## src/rtl/circuit_resp_misr.sv

```systemverilog
// circuit_resp_misr: response compactor for the 12-in/4-out ECO test circuit.
// Each accepted response vector is folded into a multiple-input signature
// register. After NUM_VEC vectors the signature is compared against the
// expected value that was latched at start, and pass/fail is reported.
//
// Optional build macro RESP_MISR_XMASK_EN adds the in_xmask input and the
// xmask_seen output. Masked response bits are forced to zero before
// compaction, so don't-care outputs cannot disturb the signature.
module circuit_resp_misr #(
   parameter int                OUT_W   = 4,
   parameter int                MISR_W  = 16,
   parameter logic [MISR_W-1:0] POLY    = 16'h1021,
   parameter logic [MISR_W-1:0] SEED    = 16'h0000,
   parameter int                NUM_VEC = 256,
   parameter int                CNT_W   = 9
) (
   input  logic              clk,
   input  logic              rst_n,
   input  logic              start,
   input  logic [MISR_W-1:0] exp_sig,
   input  logic              in_valid,
   input  logic [OUT_W-1:0]  in_data,
`ifdef RESP_MISR_XMASK_EN
   input  logic [OUT_W-1:0]  in_xmask,
   output logic              xmask_seen,
`endif
   output logic              in_ready,
   output logic [MISR_W-1:0] sig,
   output logic [CNT_W-1:0]  vec_cnt,
   output logic              busy,
   output logic              done,
   output logic              pass
);

   typedef enum logic [1:0] {
      IDLE = 2'd0,
      RUN  = 2'd1,
      DONE = 2'd2
   } state_t;

   // Count value held just before the final accept of a run.
   localparam logic [CNT_W-1:0] LAST_CNT = CNT_W'(NUM_VEC - 1);

   state_t            state_q;
   state_t            state_d;
   logic [MISR_W-1:0] exp_q;
   logic [MISR_W-1:0] sig_d;
   logic [MISR_W-1:0] comp_data;
   logic [CNT_W-1:0]  cnt_d;
   logic              pass_d;
   logic              load;
`ifdef RESP_MISR_XMASK_EN
   logic              xseen_d;
`endif

   // One MISR shift: shift left, apply the polynomial when the MSB falls
   // out, then fold in the (already zero-extended) response vector.
   function automatic logic [MISR_W-1:0] misr_step(input logic [MISR_W-1:0] s,
                                                   input logic [MISR_W-1:0] d);
      logic [MISR_W-1:0] fb;
      fb = s[MISR_W-1] ? POLY : '0;
      return {s[MISR_W-2:0], 1'b0} ^ fb ^ d;
   endfunction

   // Response vector actually compacted, zero-extended to signature width.
   always_comb begin
`ifdef RESP_MISR_XMASK_EN
      comp_data = MISR_W'(in_data & ~in_xmask);
`else
      comp_data = MISR_W'(in_data);
`endif
   end

   // Next-state, datapath update and state-decoded outputs.
   always_comb begin
      state_d  = state_q;
      sig_d    = sig;
      cnt_d    = vec_cnt;
      pass_d   = pass;
      load     = 1'b0;
      in_ready = 1'b0;
      busy     = 1'b0;
      done     = 1'b0;
`ifdef RESP_MISR_XMASK_EN
      xseen_d  = xmask_seen;
`endif
      case (state_q)
         IDLE: begin
            if (start) begin
               state_d = RUN;
               load    = 1'b1;
               sig_d   = SEED;
               cnt_d   = '0;
               pass_d  = 1'b0;
`ifdef RESP_MISR_XMASK_EN
               xseen_d = 1'b0;
`endif
            end
         end
         RUN: begin
            in_ready = 1'b1;
            busy     = 1'b1;
            // start is deliberately not decoded here: a run cannot restart.
            if (in_valid) begin
               sig_d = misr_step(sig, comp_data);
               cnt_d = vec_cnt + CNT_W'(1);
`ifdef RESP_MISR_XMASK_EN
               if (in_xmask != '0) begin
                  xseen_d = 1'b1;
               end
`endif
               if (vec_cnt == LAST_CNT) begin
                  state_d = DONE;
                  // Verdict uses the signature that includes the final vector.
                  pass_d  = (sig_d == exp_q);
               end
            end
         end
         DONE: begin
            done = 1'b1;
            if (start) begin
               state_d = RUN;
               load    = 1'b1;
               sig_d   = SEED;
               cnt_d   = '0;
               pass_d  = 1'b0;
`ifdef RESP_MISR_XMASK_EN
               xseen_d = 1'b0;
`endif
            end
         end
         default: begin
            state_d = IDLE;
         end
      endcase
   end

   // State, signature, counter, verdict and expected-value registers.
   always_ff @(posedge clk or negedge rst_n) begin
      if (!rst_n) begin
         state_q <= IDLE;
         sig     <= SEED;
         vec_cnt <= '0;
         exp_q   <= '0;
         pass    <= 1'b0;
      end else begin
         state_q <= state_d;
         sig     <= sig_d;
         vec_cnt <= cnt_d;
         pass    <= pass_d;
         if (load) begin
            exp_q <= exp_sig;
         end
      end
   end

`ifdef RESP_MISR_XMASK_EN
   // Sticky flag: some response bit of this run was masked out.
   always_ff @(posedge clk or negedge rst_n) begin
      if (!rst_n) begin
         xmask_seen <= 1'b0;
      end else begin
         xmask_seen <= xseen_d;
      end
   end
`endif

endmodule

```

## config.mk

```make
export PLATFORM = ihp-sg13g2
export DESIGN_NAME = circuit_resp_misr
export DESIGN_NICKNAME = d
export VERILOG_FILES = /design/src/rtl/circuit_resp_misr.sv
export SDC_FILE = /design/constraint.sdc
export NUM_CORES = 1
export LEC_CHECK = 0
export BUFFER_PORTS_ARGS = -buffer_cell sg13g2_buf_4
export CORE_ASPECT_RATIO = 1.1
export CORE_MARGIN = 20
export CORE_UTILIZATION = 49
export DETAILED_ROUTE_END_ITERATION = 10
export PLACE_DENSITY = 0.75
export SLEW_MARGIN = 0
export SYNTH_ARGS = -nofsm -noshare
export SYNTH_HDL_FRONTEND = slang
export SYNTH_SLANG_ARGS = --single-unit
```

## constraint.sdc

```tcl
create_clock -name clk -period 1.05 [get_ports clk]
set_input_delay 0.0525 -clock clk [delete_from_list [all_inputs] [get_ports clk]]
set_output_delay 0.0525 -clock clk [all_outputs]
set_load 0.005 [all_outputs]
```

==> flow_summary.yaml, run 1 <==
floorplanning:
  design.die.area_um2: 16500
  ios: 53
  die_y_um: 133
  core.rowCount: 23
  initial_core_util_pct: 52.5
  core_um2: 7300
  die_x_um: 124
  n_tap_cell: 0
sta:
  fin_setup_tns_ns: 0
  finalClockSkew_ns: 0.00455
  final.min_clock_period_ns: 1.02
  period_share_pct: 97.4
  slew_viol_final: 0
  worstMarginPinSlew_ns: 0.229
  setup_viol: 0
  finalWorstSetupSlack_ns: 0.0270
  max_freq_ghz: 0.978
  fanout_violations: 0
  hold_viol: 0
  max_slew_margin_pct: 90.9
  grt_setup_unrepaired: "yes"
drt:
  ant_nets: 0
  initialDrtViolationCount: 66
  avgViaCountPerCell: 5.46
  remaining_drc_errors: 0
  wl_metal4_um: 46
  wirelength_um: 7360
  wl_metal3_um: 3290
  wl_metal2_um: 4020
  detail_route.wl_per_cell_um: 24.3
  vias: 1653
  drtPass1Iterations: 4
  highest_layer: "Metal4"
cells_and_area:
  nets: 322
  instances_no_fill: 303
  diodes: 0
  drive_above_1_share_pct: 27.4
  fin_area_um2: 5150
  final_cell_mix: "buf_4 (64), dfrbpq_1 (40), buf_1 (29)"
  fin_util_pct: 70.5
  areaGrowthSynthToFinish_pct: 34.2
  final_common_cell: "buf_4"
  fillerInstances: 332
placed_design:
  pre_cts_slack_ns: -0.00905
  gp_congestion: 0.519
  dp_hpwl_um: 5950
  post_dp_cell_area_um2: 4790
  dp_cells: 278
  port_buffers: 52
setup_path:
  slowest_delay_ns: 0.20
  critPathTopFamily: "simple AND/OR/NAND/NOR gates"
  r2r_start: "vec_cnt[3]"
  worstPathMaxFanout: 2
  path_class: "register to register"
  cp-end-kind: "register"
  arrival_ns: 1.14
  path_buf_inv: 0
  cp_cell_sequence: "and4_1, nand4_1, or3_1, nand2_2, mux2_1"
  start_kind: "register"
  cpMaxStageDelayCell: "or3_1"
  r2r_slack_ns: 0.03
  required_ns: 1.16
  crit_start: "vec_cnt[3]"
clocking:
  cts_sinks: 44
  clk_path_buf_depth: 2
  cts_tree: "done"
  htree_num_levels: 3
  numCtsBuffers: 9
  clkTransAtPathRegs_ns: 0.05
  cts-root-buf: "buf_4"
  insertion_delay_ns: 0.22
synthesis:
  synth_cell_types: 26
  netlist_area_um2: 3840
  synth_nets: 225
  yosys_warnings: 1
  synth_area_leaders: "dfrbpq_1 (56%), mux2_1 (8.0%), o21ai_1 (6.1%)"
  syn_avg_cell_area_um2: 19.1
  ys.flop_type: "dfrbpq_1"
  yosysSeqAreaShare_pct: 56.2
  syn_inst: 201
  synth_top_area_cell: "dfrbpq_1"
  synth_seq_cells: 44
  netlist.area_leader.share_pct: 56.2
run:
  maxCapViolations: 0
power:
  vdd_ir_drop_max_mv: 9.22
  leakage_nw: 175
  power.density_nw_per_um2: 1020
global_route:
  grt_pass1_vias: 1804
  grt_overflow_total: 0
  grt_max_degree: 9
  grt_pass1_wl_um: 11500
  grt_antenna_before_repair: 0
  grt.total_usage_pct: 6.33
min_path:
  hold_class: "primary input to register"
  hold_start: "exp_sig[9]"
outcome:
  outcome: "completed"
## stage by stage
step           total power [W]  hold WS (ns)
6_report               0.00523        0.0158
3_3_place_gp           0.00447         0.216
2_1_floorplan          0.00381         0.134
3_5_place_dp           0.00451         0.221
5_1_grt                0.00550       0.00200
4_1_cts                0.00524       0.00407
## registers in the layout, indices dropped and copies added, names as in the netlist
signal / flops
state_q: 2
sig: 16
pass: 1
vec_cnt: 9
exp_q: 16
## power breakdown
group          switching [W]  internal, W  total [W]
sequential          0.000228      0.00290    0.00313
combinational       0.000567     0.000803    0.00137
clock               0.000371     0.000358   0.000730
total                0.00117      0.00407    0.00523
## final timing paths
check / to / cells after the start
max in group asynchronous: state_q[1] / 3
worst max register to register: pass / 5
worst max-delay path: pass / 5
min in group asynchronous: exp_q[1] / 1
worst min-delay path: exp_q[9] / 2
worst min register to register: vec_cnt[7] / 2
## synthesized netlist by cell type, drive strengths merged (2+ instances only)
| cell | n |
|---|---|
| inv | 13 |
| a21oi | 4 |
| nand3 | 21 |
| and2 | 3 |
| nor2 | 2 |
| nand4 | 4 |
| nand2b | 5 |
| buf | 11 |
| nor3 | 5 |
| nor2b | 5 |
| mux2 | 17 |
| xor2 | 14 |
| o21ai | 26 |
| nand2 | 10 |
| xnor2 | 10 |
| dfrbpq | 44 |
| nor4 | 2 |
## layer usage
layer   global-route usage (%)  up-vias
Metal5                       0        -
Metal4                       0        0
Metal3                    10.1       14
Metal2                    16.0      717
Metal1                       -      922
## repair_timing
item                                    4_1_cts  5_1_grt
hold buffers                                  1        7
resized for setup                             0       11
endpoints found under the hold margin         1        7
setup buffers                                 1        0
pin swaps                                     1        3
endpoints found under the setup margin        1       19
## logic make-up after synthesis
logic type	count (synthesis)	share of synthesized area [%]
compound gates	31	7.37
simple gates	61	14.7
mux	17	8.04
flops	44	56.2
buf+inv	24	4.63
xor+xnor	24	9.08
## worst reg2reg max path, stage by stage, from the launching register on
cell and delay [ns]:
dfrbpq_2 0.19, and4_1 0.18, nand4_1 0.16, or3_1 0.20, nand2_2 0.04, mux2_1 0.15
## area by class of cell
cell class,instances,area (um^2),share of cell area (%)
flip-flops and latches,44,2160,42.0
multi-input cells,133,1540,29.8
repair buffers,97,1200,23.4
clock buffers,12,152,2.96
inverters,13,70.8,1.37
clock inverters,4,21.8,0.423
Note: power is estimated with default switching activity, not from simulation.
==> inputs of run 2 (changes only) <==
Settings changed: PLACE_DENSITY 0.75 to 0.78.
==> run 2 against run 1 <==
Register-to-register slack better by 0.02 ns. Power up 2.3%. Via count increased by 5.7%. Non-clock buffer count increased by 12. First-iteration DRC count shrank 3.0%. Critical path type unchanged. Largest cell class unchanged. Largest power group unchanged.
==> flow_summary.yaml, run 2 (synthesis gave the netlist of run 1 again) <==
placed_design:
  pre_cts_slack_ns: -0.0182
  dp_cells: 279
  port_buffers: 52
  gp_congestion: 0.517
  dp_hpwl_um: 5970
drt:
  avgViaCountPerCell: 5.55
  remaining_drc_errors: 0
  wl_metal3_um: 3350
  wl_metal4_um: 160
  drtPass1Iterations: 4
  initialDrtViolationCount: 64
  ant_nets: 0
  wirelength_um: 7830
  wl_metal2_um: 4310
  detail_route.wl_per_cell_um: 24.8
  vias: 1747
outcome:
  outcome: "completed"
power:
  comb_power_share_pct: 27.2
  vdd_ir_drop_max_mv: 8.26
  power.density_nw_per_um2: 1000
  power_w: 0.00535
  intPower_w: 0.00412
  p_switching_w: 0.00123
  p_seq_share_pct: 58.8
  leakage_nw: 172
  p_clk_share_pct: 14.0
  swShare_pct: 23.1
clocking:
  cts_sinks: 44
  cts-root-buf: "buf_4"
  clkTransAtPathRegs_ns: 0.05
  cts_tree: "done"
  htree_num_levels: 3
  numCtsBuffers: 9
  insertion_delay_ns: 0.23
  clk_path_buf_depth: 2
sta:
  hold_viol: 0
  final.min_clock_period_ns: 1.00
  period_share_pct: 95.3
  grt_setup_unrepaired: "yes"
  max_freq_ghz: 0.999
  timing.hold.ws_ns: 0.0200
  setup_viol: 0
  fanout_violations: 0
  max_slew_margin_pct: 91.5
  worstMarginPinSlew_ns: 0.213
  finalClockSkew_ns: 0.00434
  slew_viol_final: 0
  finalWorstSetupSlack_ns: 0.0491
cells_and_area:
  fin_util_pct: 73.1
  reg_top3: "exp_q x16, sig x16, vec_cnt x9"
  nets: 334
  final_common_cell: "buf_4"
  final_cell_mix: "buf_4 (62), dfrbpq_1 (34), buf_1 (33)"
  drive_above_1_share_pct: 28.3
  diodes: 0
  areaGrowthSynthToFinish_pct: 39.1
  instances_no_fill: 315
global_route:
  grt.total_usage_pct: 6.47
  grt_overflow_total: 0
  grt_pass1_wl_um: 11700
  grt_pass1_vias: 1772
  grt_max_degree: 9
  grt_antenna_before_repair: 0
min_path:
  hold_class: "primary input to async pin"
floorplanning:
  core.rowCount: 23
  initial_core_util_pct: 52.5
  die_x_um: 124
  die_y_um: 133
  core_um2: 7300
  ios: 53
  design.die.area_um2: 16500
  n_tap_cell: 0
setup_path:
  arrival_ns: 1.12
  cp-end-kind: "register"
  worstPathMaxFanout: 2
  path_class: "register to register"
  required_ns: 1.17
  start_kind: "register"
  r2r_slack_ns: 0.05
run:
  maxCapViolations: 0
[run 2: worst paths after layout]
path / endpoint / depth (start not counted) / start
min in group clk: exp_q[15] / 2 / exp_sig[15]
max in group asynchronous: sig[7] / 3 / rst_n
max reg2reg: pass / 5 / vec_cnt[3]
min: exp_q[0] / 1 / rst_n
min reg2reg: sig[1] / 2 / sig[1]
max: pass / 5 / vec_cnt[3]
[run 2: per-layer routing]
metal	share of wire [%]	track usage, %	up-vias
Metal1	-	-	948
Metal2	55	17.0	772
Metal3	43	9.79	27
Metal4	2.0	0	0
Metal5	0	0	-
[run 2: stage by stage]
| stage | TNS (ns) | cell area (um^2) |
|---|---|---|
| final | 0 | 5340 |
| after floorplan | -0.0437 | 3840 |
| after detailed placement | -0.0182 | 4810 |
| after CTS | 0 | 5110 |
| after global placement | 0 | 4810 |
| after global routing | -0.0162 | 5340 |
[run 2: critical path, cell delays in order (launching register included)]
cell and delay [ns]:
dfrbpq_2 0.19, and4_1 0.17, nand4_1 0.14, or3_1 0.19
nand2_2 0.04, mux2_1 0.15
[run 2: final cells by class]
class,instances,area [um^2]
repair buffers,109,1380
clock buffers,12,152
clock inverters,4,21.8
inverters,13,70.8
fillers,302,1960
flip-flops and latches,44,2170
multi-input cells,133,1540
[run 2: repair_timing]
action                                  in CTS  in global routing
endpoints found under the setup margin       1                 19
hold buffers                                 7                  9
pin swaps                                    0                  8
endpoints found under the hold margin        7                  9
resized for setup                            1                 15
setup buffers                                0                  4
[run 2: power by group through the flow]
stage	registers (W)	clock network, W	logic (W)
global placement	0.00316	0	0.00132
global route	0.00318	0.000834	0.00159
finish	0.00314	0.000751	0.00146
CTS	0.00315	0.000767	0.00138
floorplan	0.00318	0	0.000632
detailed placement	0.00318	0	0.00134
==> inputs of run 3 (changes only) <==
Settings changed: CORE_ASPECT_RATIO 1.1 to unset.
==> run 3 against run 2 <==
Register-to-register slack lost 0.03 ns. Cell area down 1.7%. Sequential power about the same. Routed wire length is 5.4% lower. Maximum frequency is 3.3% lower. Core utilization is 1.6 points lower. Via count is 0.97% lower. Non-clock buffer count is 2 lower. Flip-flop and latch count unchanged. Global-route usage barely moved. Highest routed layer unchanged.
==> flow_summary.yaml, run 3 (synthesis gave the netlist of run 1 again) <==
outcome:
  outcome: "completed"
cells_and_area:
  final_cell_mix: "buf_4 (62), dfrbpq_1 (40), buf_1 (35)"
  final_common_cell: "buf_4"
  reg_top3: "exp_q x16, sig x16, vec_cnt x9"
  areaGrowthSynthToFinish_pct: 36.8
  fin_area_um2: 5250
  fin_util_pct: 71.5
  diodes: 0
  drive_above_1_share_pct: 25.6
  instances_no_fill: 313
  nets: 332
clocking:
  insertion_delay_ns: 0.23
  cts_tree: "done"
  numCtsBuffers: 9
  cts-root-buf: "buf_4"
  htree_num_levels: 3
  clk_path_buf_depth: 2
  cts_sinks: 44
  clkTransAtPathRegs_ns: 0.05
sta:
  worstMarginPinSlew_ns: 0.221
  setup_viol: 0
  hold_viol: 0
  period_share_pct: 98.6
  fanout_violations: 0
  final.min_clock_period_ns: 1.04
  max_slew_margin_pct: 91.2
  slew_viol_final: 0
  timing.hold.ws_ns: 0.0150
  grt_setup_unrepaired: "yes"
  finalClockSkew_ns: 0.00602
  max_freq_ghz: 0.966
  finalWorstSetupSlack_ns: 0.0150
floorplanning:
  ios: 53
  die_x_um: 128
  design.die.area_um2: 16500
  core.rowCount: 22
  die_y_um: 128
  n_tap_cell: 0
  initial_core_util_pct: 52.2
  core_um2: 7340
placed_design:
  port_buffers: 52
  dp_cells: 284
  gp_congestion: 0.528
  pre_cts_slack_ns: -0.0161
  post_dp_cell_area_um2: 4830
  dp_hpwl_um: 5900
drt:
  ant_nets: 0
  vias: 1730
  drtPass1Iterations: 4
  detail_route.wl_per_cell_um: 23.7
  remaining_drc_errors: 0
  wirelength_um: 7410
  avgViaCountPerCell: 5.53
  initialDrtViolationCount: 82
setup_path:
  r2r-end: "pass"
  start_kind: "register"
  ff2ff_path_depth: 5
  path_class: "register to register"
  r2r_slack_ns: 0.01
  required_ns: 1.16
  crit_start: "vec_cnt[3]"
  r2r_start: "vec_cnt[3]"
  cp-end-kind: "register"
  worstPathMaxFanout: 3
  arrival_ns: 1.15
  crit_path_end: "pass"
global_route:
  grt_antenna_before_repair: 0
  grt.total_usage_pct: 6.44
  grt_max_degree: 9
  grt_pass1_wl_um: 11600
  grt_pass1_vias: 1781
  grt_overflow_total: 0
run:
  maxCapViolations: 0
min_path:
  hold_class: "primary input to register"
power:
  vdd_ir_drop_max_mv: 6.83
  leakage_nw: 171
  power.density_nw_per_um2: 1000
## run 3: cell types whose count changed in the layout (fill, tap and decap cells not counted), sizes merged
cell and change:
dlygate4sd3 -3, buf +1
## run 3: worst min path at each step
stage | start | to | slack [ns] | cells after the start
after CTS | exp_sig[15] | exp_q[15] | 0.0002 | 2
after detailed placement | start | vec_cnt[6] | 0.22 | 2
final | exp_sig[6] | exp_q[6] | 0.02 | 2
after global routing | exp_sig[8] | exp_q[8] | 0.001 | 2
after floorplan | start | vec_cnt[6] | 0.13 | 1
after global placement | start | vec_cnt[6] | 0.22 | 2
## run 3: timing repair
action,in CTS,in global routing
pin swaps,2,2
gates resized for setup,1,6
hold buffers,1,12
setup buffers,0,0
setup endpoints to repair,1,12
hold endpoints to repair,1,12
## run 3: worst max-delay path, stage by stage (launching register included)
cell      delay (ns)
dfrbpq_2        0.19
and4_1          0.17
nand4_1         0.16
or3_1           0.21
nand2_2         0.05
mux2_1          0.15
## run 3: cell type report
| class | count | area [um^2] |
|---|---|---|
| flip-flops and latches | 44 | 2160 |
| inverters | 13 | 70.8 |
| clock buffers | 12 | 152 |
| repair buffers | 107 | 1310 |
| fillers | 344 | 2090 |
| clock inverters | 4 | 21.8 |
| multi-input cells | 133 | 1530 |
## run 3: stage by stage
stage	TNS [ns]	power, W
after floorplan	-0.0437	0.00381
after CTS	0	0.00528
after global routing	-0.0381	0.00556
after global placement	0	0.00449
final	0	0.00527
after detailed placement	-0.0161	0.00452
## run 3: routing by layer
layer,part of all wire [%],GRT usage (%),vias to the layer above,wire length (um)
Metal1,-,-,941,-
Metal2,54,16.3,765,4000
Metal3,44,10.1,24,3280
Metal4,1.8,0,0,132
Metal5,0,0,-,0
## run 3: report_power, final
group / internal (W) / total [W] / switching [W]
sequential: 0.00290 / 0.00312 / 0.000219
combinational: 0.000822 / 0.00141 / 0.000591
clock: 0.000358 / 0.000737 / 0.000379
total: 0.00408 / 0.00527 / 0.00119
